===== src/rtl/booth_pkg.sv =====
// Shared types for the sequential Booth multiplier: FSM states, Booth op-codes
// and a constant-function clog2 used to size the iteration counter.
package booth_pkg;

  typedef enum logic [1:0] {
    IDLE = 2'd0,
    CALC = 2'd1,
    DONE = 2'd2
  } state_t;

  typedef enum logic [1:0] {
    OP_NOP = 2'd0,
    OP_ADD = 2'd1,
    OP_SUB = 2'd2
  } booth_op_t;

  function automatic int clog2(input int value);
    int r;
    r = 0;
    for (int v = value - 1; v > 0; v = v >> 1) begin
      r++;
    end
    return r;
  endfunction

  // Radix-2 recoding of the bit pair {Q[0], Q_1}.
  function automatic booth_op_t booth_op(input logic q0, input logic q_1);
    booth_op_t op;
    case ({q0, q_1})
      2'b01:   op = OP_ADD;
      2'b10:   op = OP_SUB;
      default: op = OP_NOP;
    endcase
    return op;
  endfunction

endpackage


===== src/rtl/booth_step.sv =====
// One Booth iteration, purely combinational: add/sub of M into A, then a 1-bit
// arithmetic right shift of {A,Q,Q_1}. Zero latency, no flow control of its own.
module booth_step
  import booth_pkg::*;
#(
  parameter int MCAND_W  = 8,
  parameter int MPLIER_W = 4
) (
  input  logic [MCAND_W:0]    a,
  input  logic [MPLIER_W-1:0] q,
  input  logic                q_1,
  input  logic [MCAND_W:0]    mreg,
  output logic [MCAND_W:0]    a_nxt,
  output logic [MPLIER_W-1:0] q_nxt,
  output logic                q_1_nxt
);

  logic [MCAND_W:0] sum;
  booth_op_t        op;

  always_comb begin
    op  = booth_op(q[0], q_1);
    sum = a;
    case (op)
      OP_ADD:  sum = a + mreg;
      OP_SUB:  sum = a - mreg;
      default: sum = a;
    endcase
    // A carries one guard bit, so its MSB is always the true sign here.
    a_nxt   = {sum[MCAND_W], sum[MCAND_W:1]};
    q_nxt   = {sum[0], q[MPLIER_W-1:1]};
    q_1_nxt = q[0];
  end

endmodule


===== src/rtl/booth_mult_seq.sv =====
// Sequential signed radix-2 Booth multiplier; MPLIER_W CALC cycles (data-dependent 1..MPLIER_W with BOOTH_EARLY_TERM_EN).
// One operation in flight: in_ready drops while busy, product held until out_ready.
module booth_mult_seq
  import booth_pkg::*;
#(
  parameter int MCAND_W  = 8,
  parameter int MPLIER_W = 4
) (
  input  logic                          clk,
  input  logic                          rst,
  input  logic                          in_valid,
  output logic                          in_ready,
  input  logic [MCAND_W-1:0]            multiplicand,
  input  logic [MPLIER_W-1:0]           multiplier,
  output logic                          out_valid,
  input  logic                          out_ready,
  output logic [MCAND_W+MPLIER_W-1:0]   product,
  output logic                          busy
);

  localparam int PROD_W = MCAND_W + MPLIER_W;
  localparam int AW     = MCAND_W + 1;
  localparam int SW     = AW + MPLIER_W + 1;
  localparam int CNT_W  = clog2(MPLIER_W + 1);

  state_t              state;
  logic [AW-1:0]       a;
  logic [AW-1:0]       mreg;
  logic [MPLIER_W-1:0] q;
  logic                q_1;
  logic [CNT_W-1:0]    count;

  logic [AW-1:0]       a_nxt;
  logic [MPLIER_W-1:0] q_nxt;
  logic                q_1_nxt;

  booth_step #(
    .MCAND_W  (MCAND_W),
    .MPLIER_W (MPLIER_W)
  ) u_step (
    .a       (a),
    .q       (q),
    .q_1     (q_1),
    .mreg    (mreg),
    .a_nxt   (a_nxt),
    .q_nxt   (q_nxt),
    .q_1_nxt (q_1_nxt)
  );

`ifdef BOOTH_EARLY_TERM_EN
  // When Q[count-1:0] all match Q_1, every remaining step is a NOP shift,
  // so collapse them into one arithmetic shift by count.
  logic          rest_uniform;
  logic [SW-1:0] shifted;

  always_comb begin
    rest_uniform = 1'b1;
    for (int i = 0; i < MPLIER_W; i++) begin
      if ((i < int'(count)) && (q[i] != q_1)) begin
        rest_uniform = 1'b0;
      end
    end
    shifted = $signed({a, q, q_1}) >>> count;
  end
`endif

  always_ff @(posedge clk) begin
    if (rst) begin
      state     <= IDLE;
      in_ready  <= 1'b1;
      out_valid <= 1'b0;
      busy      <= 1'b0;
      product   <= '0;
      a         <= '0;
      mreg      <= '0;
      q         <= '0;
      q_1       <= 1'b0;
      count     <= '0;
    end else begin
      case (state)
        IDLE: begin
          if (in_valid && in_ready) begin
            mreg     <= {multiplicand[MCAND_W-1], multiplicand};
            a        <= '0;
            q        <= multiplier;
            q_1      <= 1'b0;
            count    <= CNT_W'(MPLIER_W);
            in_ready <= 1'b0;
            busy     <= 1'b1;
            state    <= CALC;
          end
        end

        CALC: begin
`ifdef BOOTH_EARLY_TERM_EN
          if (rest_uniform) begin
            {a, q, q_1} <= shifted;
            count       <= '0;
            product     <= shifted[PROD_W:1];
            out_valid   <= 1'b1;
            state       <= DONE;
          end else begin
`else
          begin
`endif
            a     <= a_nxt;
            q     <= q_nxt;
            q_1   <= q_1_nxt;
            count <= count - CNT_W'(1);
            if (count == CNT_W'(1)) begin
              product   <= {a_nxt[MCAND_W-1:0], q_nxt};
              out_valid <= 1'b1;
              state     <= DONE;
            end
          end
        end

        DONE: begin
          // in_ready only rises after this edge, so no accept overlaps the handshake.
          if (out_ready) begin
            out_valid <= 1'b0;
            in_ready  <= 1'b1;
            busy      <= 1'b0;
            state     <= IDLE;
          end
        end

        default: begin
          state     <= IDLE;
          in_ready  <= 1'b1;
          out_valid <= 1'b0;
          busy      <= 1'b0;
        end
      endcase
    end
  end

  hold_under_backpressure: assert property (
    @(posedge clk) disable iff (rst)
    (out_valid && !out_ready) |=> (out_valid && $stable(product))
  );

endmodule


===== config.mk =====
export PLATFORM = asap7
export DESIGN_NAME = booth_mult_seq
export DESIGN_NICKNAME = d
export VERILOG_FILES = /design/src/rtl/booth_pkg.sv /design/src/rtl/booth_step.sv /design/src/rtl/booth_mult_seq.sv
export SDC_FILE = /design/constraint.sdc
export NUM_CORES = 1
export LEC_CHECK = 0
export ABC_AREA = 1
export BUFFER_PORTS_ARGS = -buffer_cell BUFx2_ASAP7_75t_R
export CAP_MARGIN = 20
export CORE_ASPECT_RATIO = 0.75
export CORE_MARGIN = 1
export CORE_UTILIZATION = 25
export CORNER = WC
export CTS_BUF_LIST = BUFx8_ASAP7_75t_R
export CTS_CLUSTER_DIAMETER = 40
export DETAILED_ROUTE_END_ITERATION = 8
export GPL_TIMING_DRIVEN = 0
export PLACE_DENSITY = 0.46
export SYNTH_ARGS = -nofsm -noshare
export SYNTH_HDL_FRONTEND = slang
export SYNTH_SLANG_ARGS = --single-unit

===== constraint.sdc =====
# times in ps, capacitances in fF
create_clock -name clk -period 700 [get_ports clk]
set_clock_uncertainty 10 [all_clocks]
set_input_delay 35 -clock clk [delete_from_list [all_inputs] [get_ports clk]]
set_output_delay 35 -clock clk [all_outputs]
set_load 10 [all_outputs]

==> out/results.ini, run 1 <==
[drt]
ant_nets=0
route.detailed.drc=0
avgViaCountPerCell=5.88
routed_wl_um=826
dr.pass1.iters=3
wl_per_cell_um=1.68
first_iter_violations=25
via_count=2898

[floorplan]
start_util=0.254
die_w_um=16.9
core_area_um2=164
io_pins=31
die_h_um=13.2
dieArea_um2=223
rows=41

[final_layout]
num-nets-final=429
mostFrequentLayoutCell=BUFx2
antennaDiodeCount=0
final_area_um2=48.2
instances_no_fill=493
fin_util=0.293
layout_common_cells=BUFx2 (63), INVx1 (55), DFFHQNx1 (41), NAND2x1 (36), NOR2x1 (35)
area_growth_pct=15.5
drive_gt1_frac=0.345

[synthesis]
yosysWarnings=1
ys_seq_area_frac=0.286
syn_area_um2=41.8
syn_inst=362
synth_nets=380
ys_ff_latch=41
avgSynthCellArea_um2=0.115
synthDistinctLibCells=28

[timing]
slew_headroom=0.619
period_needed_ps=658
setup_viol=0
whs_ps=15.2
fin_setup_tns_ps=0
hold_viol=0
finalMaxSlewViolations=0
min_period_over_period=0.939
rsz0062_at_grt=no
tightest_slew_ps=122
timing.fmax_ghz=1.52

[global_route]
track_usage=0.0464
grt-ovfl-total=0
grt_max_degree=13
grt_pass1_vias=2684
grt_pass1_wl_mm=1.33

[power]
clock_power_share=0.194
p_leak_nw=575
vdd_drop_max_mv=1.20
swShare=0.393
share_comb_of_total_power=0.476
p_int_w=0.000121
p_switching_w=0.0000785
power_frac_seq=0.331
p_per_area_nw_per_um2=4140

[cts]
ctsResizeCount=0
clk_latency_ps=69
htree_levels=2
cts.clk_slew.worst_paths_ps=25
numCtsBuffers=5
cts_tree=done
cts-root-buf=BUFx8
cts.sinks=41
clk_path_buf_depth=2

[setup_path]
critPathSlowestCell=DFFHQNx1
critPathLaunchType=flip-flop
critical_path_arrival_ps=714
path_class=reg -> reg
crit_chain=NAND2x2, BUFx4f, NAND2x1, XOR2x2, FAx1, INVx1, NOR2x1, INVx1, AOI21x1, AOI21x1, XOR2x2, AO21x1, NOR2x1, AO21x1, AND2x2
cp-end-kind=flip-flop
cpPeakStageDelay_ps=104
cp_max_fo=10
required_ps=757

[flow_run]
drv_cap=0

[status]
status=completed

[min_path]
worstHoldPathType=in -> reg

[placed_design]
routabilityCongestion=0.513
io_buffers=30
place_inst=474
placed_cell_area_um2=46.4
dp_hpwl_um=670

## Yosys cell counts
| cell type | number | share of area |
|---|---|---|
| OA21x2 | 29 | 0.071 |
| OAI22x1 | 1 | 0.0035 |
| BUFx4f | 1 | 0.0028 |
| AO21x1 | 23 | 0.048 |
| NOR2x1 | 35 | 0.073 |
| NAND2x2 | 3 | 0.010 |
| AND3x1 | 3 | 0.0063 |
| NOR2x2 | 3 | 0.010 |
| DFFHQNx1 | 41 | 0.29 |
| AOI21x1 | 32 | 0.089 |
| FAx1 | 2 | 0.0098 |
| INVx2 | 2 | 0.0028 |
| INVx1 | 55 | 0.058 |
| OAI21x1 | 26 | 0.073 |
| BUFx3 | 1 | 0.0021 |
| OA211x2 | 7 | 0.020 |
| AND2x2 | 17 | 0.036 |
| NAND3x1 | 5 | 0.019 |
| XOR2x2 | 6 | 0.023 |
| AO32x1 | 4 | 0.011 |
| AND4x1 | 1 | 0.0024 |
| NOR3x2 | 1 | 0.0070 |
| OR3x1 | 2 | 0.0042 |
| XOR2x1 | 3 | 0.013 |
| XNOR2x2 | 1 | 0.0038 |
| NAND2x1 | 36 | 0.075 |
| BUFx2 | 21 | 0.037 |
| BUFx6f | 1 | 0.0035 |
## layout make-up
| type | instances | area, um2 |
|---|---|---|
| Buffer | 24 | 1.88 |
| Timing Repair Buffer | 42 | 3.06 |
| Clock buffer | 5 | 0.875 |
| Multi-Input combinational cell | 240 | 25.4 |
| Clock inverter | 2 | 0.131 |
| Tap cell | 82 | 2.39 |
| Sequential cell | 41 | 12.0 |
| Fill cell | 796 | 116 |
| Inverter | 57 | 2.52 |
## worst max-delay path, delay by kind of cell (launching register included)
family                   cells  cell delay [ps]
AND/OR/NAND/NOR              5              144
adder cells (fa/ha/maj)      1               68
buffers and inverters        3              105
XOR/XNOR                     2              103
AO/OA/AOI/OAI                4              119
flip-flops                   1              104
## routing by layer
| layer | vias up | track usage | wire length, um |
|---|---|---|---|
| M1 | 1243 | - | - |
| M2 | 1566 | 0.131 | 438 |
| M3 | 75 | 0.0703 | 320 |
| M4 | 14 | 0.0204 | 54 |
| M5 | 0 | 0.00887 | 12 |
| M6 | 0 | 0 | 0 |
| M7 | - | 0 | 0 |
## what timing repair did
item,4_1_cts,5_1_grt
endpoints found under the setup margin,1,2
endpoints found under the hold margin,8,0
setup buffers,1,3
gates cloned,0,0
hold buffers,8,0
pin swaps,0,0
## kinds of logic after synthesis
group / count (synthesis) / share of synthesized area
flip-flops: 41 / 0.286
XOR/XNOR: 10 / 0.0394
adder cells (fa/ha/maj): 2 / 0.00977
AND/OR/NAND/NOR: 106 / 0.244
AO/OA/AOI/OAI: 122 / 0.315
buffers and inverters: 81 / 0.105
## path summary, 6_finish.rpt
path                            depth (start not counted)               endpoint  slack, ps                  start
worst max-delay path                                   15      a[3]$_SDFFE_PP0P_         42       q_1$_SDFFE_PP0P_
worst min-delay path                                    4      q[2]$_SDFFE_PP0P_         15          multiplier[2]
worst max register to register                         15      a[3]$_SDFFE_PP0P_         42       q_1$_SDFFE_PP0P_
worst min register to register                          1  in_ready$_SDFFE_PP1P_         66  in_ready$_SDFFE_PP1P_
## metrics by stage
stage / setup WS [ps] / total power, W
2_1_floorplan: 48.3 / 0.000152
3_3_place_gp: 1.51 / 0.000162
3_5_place_dp: 0.274 / 0.000163
4_1_cts: 24.4 / 0.000202
5_1_grt: 10.2 / 0.000208
6_report: 42.5 / 0.000200
## flip-flops by register name, summed over array words and instances, names as in the netlist, 2 cells and up
signal,count
q,4
state,2
product,12
mreg,8
count,3
a,8
## power groups by stage
stage	clock network, W	logic, W	registers, W
after floorplan	0	0.0000841	0.0000677
final	0.0000387	0.0000951	0.0000660
after global routing	0.0000411	0.000101	0.0000664
after detailed placement	0	0.0000946	0.0000682
after global placement	0	0.0000942	0.0000682
after CTS	0.0000397	0.0000959	0.0000661
No activity file was read; power rests on OpenSTA's default activity.
==> inputs of run 2 (changes only) <==
==> constraint.sdc (replaced) <==
# times in ps, capacitances in fF
create_clock -name clk -period 700 [get_ports clk]
set_clock_uncertainty 10 [all_clocks]
set_input_delay 70 -clock clk [delete_from_list [all_inputs] [get_ports clk]]
set_output_delay 70 -clock clk [all_outputs]
set_load 10 [all_outputs]
==> run 2 against run 1 <==
Effect of this change:
- register-to-register slack improved by 2 ps
- setup slack improved by 1.6 ps
- critical endpoint unchanged
- final area decreased by 1.2%
- power decreased by 0.26%
- sequential share of layout area increased by 0.30 points
- cell count decreased by 1.6%
- die area unchanged
- via count decreased by 1.1%
- largest power group unchanged
==> out/results.ini, run 2 (same netlist as run 1, synthesis figures left out) <==
[timing]
hold_viol=0  ; unchanged
timing.fmax_ghz=1.52  ; +0.25%
fin_setup_tns_ps=0  ; unchanged
period_needed_ps=656  ; -1.62 ps
tightest_slew_ps=121  ; -1.20 ps
finalMaxSlewViolations=0  ; unchanged
min_period_over_period=0.937  ; -0.00232
rsz0062_at_grt=no
slew_headroom=0.623  ; +0.00374
setup_viol=0  ; unchanged

[global_route]
grt_pass1_wl_mm=1.33  ; -0.23%
track_usage=0.0464  ; -0.0000618
grt_max_degree=13  ; unchanged
grt-ovfl-total=0  ; unchanged
grt_pass1_vias=2664  ; -0.75%

[floorplan]
core_area_um2=164  ; unchanged
io_pins=31  ; unchanged
start_util=0.254  ; unchanged
dieArea_um2=223  ; unchanged
die_h_um=13.2  ; unchanged
rows=41  ; unchanged
die_w_um=16.9  ; unchanged

[status]
status=completed

[final_layout]
drive_gt1_frac=0.333  ; -0.0130
num-nets-final=421  ; -1.9%
layout_common_cells=INVx1 (55), BUFx2 (55), DFFHQNx1 (41), NAND2x1 (36), NOR2x1 (35)
n_fill_cell=800  ; +0.50%
instances_no_fill=485  ; -1.6%
largest_reg_flops=12  ; unchanged
fin_util=0.290  ; -0.00355
multiInputGateArea_um2=25.4  ; unchanged
area_growth_pct=14.1
largest-register=product
regArea_um2=12.0  ; unchanged
antennaDiodeCount=0  ; unchanged
reg_top3=product x12, a x8, mreg x8

[cts]
cts.sinks=41  ; unchanged
numCtsBuffers=5  ; unchanged
cts_tree=done
cts.clk_slew.worst_paths_ps=25  ; about the same
clk_latency_ps=69  ; about the same
ctsHoldBuffers=0  ; -8
clk_path_buf_depth=2  ; unchanged
cts-root-buf=BUFx8
htree_levels=2  ; unchanged

[setup_path]
r2r-start=q_1$_SDFFE_PP0P_
critPathLaunchType=flip-flop
path_class=reg -> reg
critPathSlowestCell=DFFHQNx1
cp-end-kind=flip-flop
crit_chain=NAND2x2, BUFx4f, NAND2x1, XOR2x2, FAx1, INVx1, NOR2x1, INVx1, AOI21x1, AOI21x1, XOR2x2, AO21x1, NOR2x1, AO21x1, AND2x2
cpPeakStageDelay_ps=104  ; about the same
critical_path_arrival_ps=713  ; -2 ps
reg2reg_slack_ps=44  ; +2 ps
r2r-end=a[3]$_SDFFE_PP0P_
ff2ff_path_depth=15  ; unchanged
required_ps=757  ; about the same
cp_max_fo=10  ; unchanged

[flow_run]
drv_cap=0  ; unchanged

[power]
power_w=0.000199  ; -0.26%
power_frac_seq=0.331  ; about the same
share_comb_of_total_power=0.474  ; -0.002
clock_power_share=0.195  ; about the same
p_switching_w=0.0000784  ; about the same
p_leak_nw=567  ; -1.3%
p_per_area_nw_per_um2=4180  ; +0.96%
p_int_w=0.000120  ; -0.36%
swShare=0.394  ; +0.000657
vdd_drop_max_mv=1.20  ; about the same

[min_path]
min_from=multiplier[3]
hold_end=q[3]$_SDFFE_PP0P_
hold_depth=3  ; -1
worstHoldPathType=in -> reg

[drt]
avgViaCountPerCell=5.91  ; +0.56%
routed_wl_um=825  ; -0.12%
first_iter_violations=27  ; +8.0%
wl_per_cell_um=1.70  ; +1.5%
ant_nets=0  ; unchanged
via_count=2867  ; -1.1%
dr.pass1.iters=3  ; unchanged
route.detailed.drc=0  ; unchanged

[placed_design]
io_buffers=30  ; unchanged
dp_hpwl_um=670  ; unchanged
routabilityCongestion=0.513  ; unchanged
place_inst=474  ; unchanged

## run 2: changes by cell type in the layout (fill, tap and decap cells not counted)
cell and delta:
BUFx2 -8
## run 2: area by class of cell
cell class                 instances  area share
buffer                            24      0.0395
clock buffer                       5      0.0184
clock inverter                     2     0.00275
inverter                          57      0.0529
multi-input combinational        240       0.533
sequential                        41       0.251
tap                               82      0.0502
timing repair buffer              34      0.0520
## run 2: repair_timing
item / in CTS / in global routing
resized for setup: 0 / 0
endpoints found under the setup margin: 1 / 2
setup buffers: 1 / 3
endpoints found under the hold margin: 0 / 0
## run 2: power groups by stage
stage           Clock, W  Combinational (W)  Sequential (W)
6_report       0.0000388          0.0000945       0.0000660
5_1_grt        0.0000411           0.000100       0.0000664
4_1_cts        0.0000397          0.0000953       0.0000661
3_5_place_dp           0          0.0000946       0.0000682
3_3_place_gp           0          0.0000942       0.0000682
2_1_floorplan          0          0.0000841       0.0000677
## run 2: worst max path at each step
stage | slack [ps] | start | endpoint
floorplan | 48 | q[0]$_SDFFE_PP0P_ | a[3]$_SDFFE_PP0P_
global placement | 2 | q[0]$_SDFFE_PP0P_ | a[5]$_SDFFE_PP0P_
detailed placement | 0.3 | q[0]$_SDFFE_PP0P_ | a[5]$_SDFFE_PP0P_
CTS | 24 | q_1$_SDFFE_PP0P_ | a[5]$_SDFFE_PP0P_
global route | 10 | q[0]$_SDFFE_PP0P_ | a[5]$_SDFFE_PP0P_
finish | 44 | q_1$_SDFFE_PP0P_ | a[3]$_SDFFE_PP0P_
## run 2: metrics by stage
stage | setup WS (ps) | instance area [um2] | hold slack, ps
floorplan | 48.3 | 41.8 | 64.1
global route | 10.2 | 47.7 | 23.0
detailed placement | 0.274 | 46.4 | 66.9
global placement | 1.51 | 46.4 | 66.3
CTS | 24.4 | 47.4 | 24.3
finish | 44.1 | 47.7 | 25.6
## run 2: worst max-delay path: cells and delay by family (launching register included)
kind | cells | cell delay, ps
adders and majority gates | 1 | 69
and+or+nand+nor | 5 | 143
buffers and inverters | 3 | 105
DFF | 1 | 104
AOI/OAI and AO/OA | 4 | 119
xor gates and xnor gates | 2 | 103
## run 2: per-layer routing
metal | routed length (um) | GRT usage | up-vias
M2 | 435 | 0.131 | 1546
M3 | 320 | 0.0698 | 80
M6 | 0 | 0 | 0
M5 | 12 | 0.00887 | 0
M7 | 0 | 0 | -
M4 | 58 | 0.0205 | 14
M1 | - | - | 1227
==> inputs of run 3 (changes only) <==
CORE_UTILIZATION = 61   (was 25)
PLACE_DENSITY = 0.87   (was 0.46)
RECOVER_POWER = 50   (was default)
==> run 3 against run 2 <==
Effect of this change:
- first-iteration DRC count grew 63%
- via count grew 4.8%
- sequential cell count is the same
- power grew 0.88%
- critical endpoint unchanged
- largest power group unchanged
- largest cell class unchanged
- clock power grew 2%
- critical path depth is the same
- core utilization grew 41 points
==> out/results.ini, run 3 (same netlist as run 1, synthesis figures left out) <==
[status]
status=completed

[global_route]
grt_pass1_wl_mm=1.24  ; -7.1%
grt_pass1_vias=2805  ; +5.3%
grt_max_degree=14  ; +1
grt-ovfl-total=0  ; unchanged
track_usage=0.0882  ; +0.0418

[floorplan]
core_area_um2=66.7  ; -59%
rows=26  ; -37%
die_w_um=11.6  ; -32%
dieArea_um2=106  ; -53%
start_util=0.626  ; +0.372
die_h_um=9.17  ; -31%
io_pins=31  ; unchanged

[timing]
whs_ps=26.5  ; +0.859 ps
slew_headroom=0.613  ; -0.0102
tightest_slew_ps=124  ; +3.28 ps
rsz0062_at_grt=no
hold_viol=0  ; unchanged
period_needed_ps=679  ; +23.3 ps
finalMaxSlewViolations=0  ; unchanged
timing.fmax_ghz=1.47  ; -3.4%
fin_setup_tns_ps=0  ; unchanged
min_period_over_period=0.970  ; +0.0333
setup_viol=0  ; unchanged

[final_layout]
instances_no_fill=455  ; -6.2%
area_growth_pct=12.0
n_fill_cell=357  ; -55%
antennaDiodeCount=0  ; unchanged
regArea_um2=12.0  ; unchanged
num-nets-final=420  ; -0.24%
multiInputGateArea_um2=25.4  ; unchanged
largest-register=product
layout_common_cells=INVx1 (55), BUFx2 (54), DFFHQNx1 (41), NAND2x1 (36), NOR2x1 (35)
reg_top3=product x12, a x8, mreg x8
drive_gt1_frac=0.333  ; unchanged
mostFrequentLayoutCell=INVx1
largest_reg_flops=12  ; unchanged

[setup_path]
cp_max_fo=10  ; unchanged
r2r-end=a[3]$_SDFFE_PP0P_
ff2ff_path_depth=15  ; unchanged
path_class=reg -> reg
reg2reg_slack_ps=21  ; -23 ps
critPathLaunchType=flip-flop
cpPeakStageDelay_ps=115  ; +11 ps
required_ps=755  ; -2 ps
critPathSlowestCell=DFFHQNx1
cp-end-kind=flip-flop
cp_num_buf_inv=3  ; unchanged
crit_chain=NAND2x2, BUFx4f, NAND2x1, XOR2x2, FAx1, INVx1, NOR2x1, INVx1, AOI21x1, AOI21x1, XOR2x2, AO21x1, NOR2x1, AO21x1, AND2x2
critical_path_arrival_ps=734  ; +21 ps
r2r-start=q_1$_SDFFE_PP0P_
cp_top_family=simple AND/OR/NAND/NOR gates

[min_path]
hold_depth=3  ; unchanged
min_from=multiplier[3]
worstHoldPathType=in -> reg
hold_end=q[3]$_SDFFE_PP0P_

[drt]
avgViaCountPerCell=6.61  ; +12%
route.detailed.drc=0  ; unchanged
routed_wl_um=750  ; -9.1%
first_iter_violations=44  ; +63%
wl_m3_um=357  ; +12%
m4_length_um=74  ; +28%
dr.pass1.iters=3  ; unchanged
wl_per_cell_um=1.65  ; -3.1%
wl_m2_um=303  ; -30%
via_count=3006  ; +4.8%
ant_nets=0  ; unchanged

[cts]
ctsResizeCount=0  ; unchanged
cts_tree=done
cts-root-buf=BUFx8
postCtsSetupBuffers=0  ; -1
numCtsBuffers=5  ; unchanged
clk_path_buf_depth=2  ; unchanged
clk_latency_ps=69  ; about the same
cts.clk_slew.worst_paths_ps=26  ; about the same
htree_levels=2  ; unchanged
cts.sinks=41  ; unchanged
ctsHoldBuffers=0  ; unchanged

[power]
p_leak_nw=566  ; -0.21%
p_per_area_nw_per_um2=4300  ; +2.8%
vdd_drop_max_mv=1.95  ; +62%

[placed_design]
routabilityCongestion=0.549  ; +7.0%
dp_hpwl_um=600  ; -10%
io_buffers=30  ; unchanged
place_inst=444  ; -6.3%

[flow_run]
drv_cap=0  ; unchanged

run 3: changes by cell type in the layout (fill, tap and decap cells not counted), sizes merged:
cell | before | now
BUF | 63 | 62
INV | 59 | 60
run 3: power breakdown:
group          internal, W  switching, W
Clock            0.0000202     0.0000195
Sequential       0.0000621    0.00000394
Combinational    0.0000385     0.0000562
run 3: tightest hold or removal path: cells and delay by family:
family          cells  cell delay, ps
buf+inv             1              24
compound gates      2              32
run 3: final cells by class:
type | instances | share of cell area
Clock buffer | 5 | 0.0187
Sequential cell | 41 | 0.256
Buffer | 24 | 0.0402
Inverter | 57 | 0.0539
Timing Repair Buffer | 33 | 0.0514
Tap cell | 52 | 0.0324
Multi-Input combinational cell | 240 | 0.543
Clock inverter | 3 | 0.00436
run 3: metal layers:
metal,up-vias,track usage,part of all wire
M7,-,0,0
M5,0,0.0183,0.019
M2,1590,0.219,0.40
M4,23,0.0275,0.099
M1,1225,-,-
M3,168,0.165,0.48
M6,0,0,0
run 3: through the flow:
stage / total power (W) / util / setup slack, ps / instance area [um2]
2_1_floorplan: 0.000152 / - / 48.3 / 41.8
3_3_place_gp: 0.000161 / 0.682 / 12.0 / 45.5
3_5_place_dp: 0.000162 / 0.682 / 2.08 / 45.5
4_1_cts: 0.000200 / 0.698 / 1.06 / 46.6
5_1_grt: 0.000207 / 0.701 / 5.75 / 46.8
6_report: 0.000201 / 0.701 / 20.8 / 46.8
run 3: worst max-delay path by stage:
stage,slack [ps],cells after the start,start,to
2_1_floorplan,48,16,q[0]$_SDFFE_PP0P_,a[3]$_SDFFE_PP0P_
3_3_place_gp,12,16,q[0]$_SDFFE_PP0P_,a[3]$_SDFFE_PP0P_
3_5_place_dp,2,16,q[0]$_SDFFE_PP0P_,a[3]$_SDFFE_PP0P_
4_1_cts,1,16,q[0]$_SDFFE_PP0P_,a[3]$_SDFFE_PP0P_
5_1_grt,6,15,q_1$_SDFFE_PP0P_,a[3]$_SDFFE_PP0P_
6_report,21,15,q_1$_SDFFE_PP0P_,a[3]$_SDFFE_PP0P_
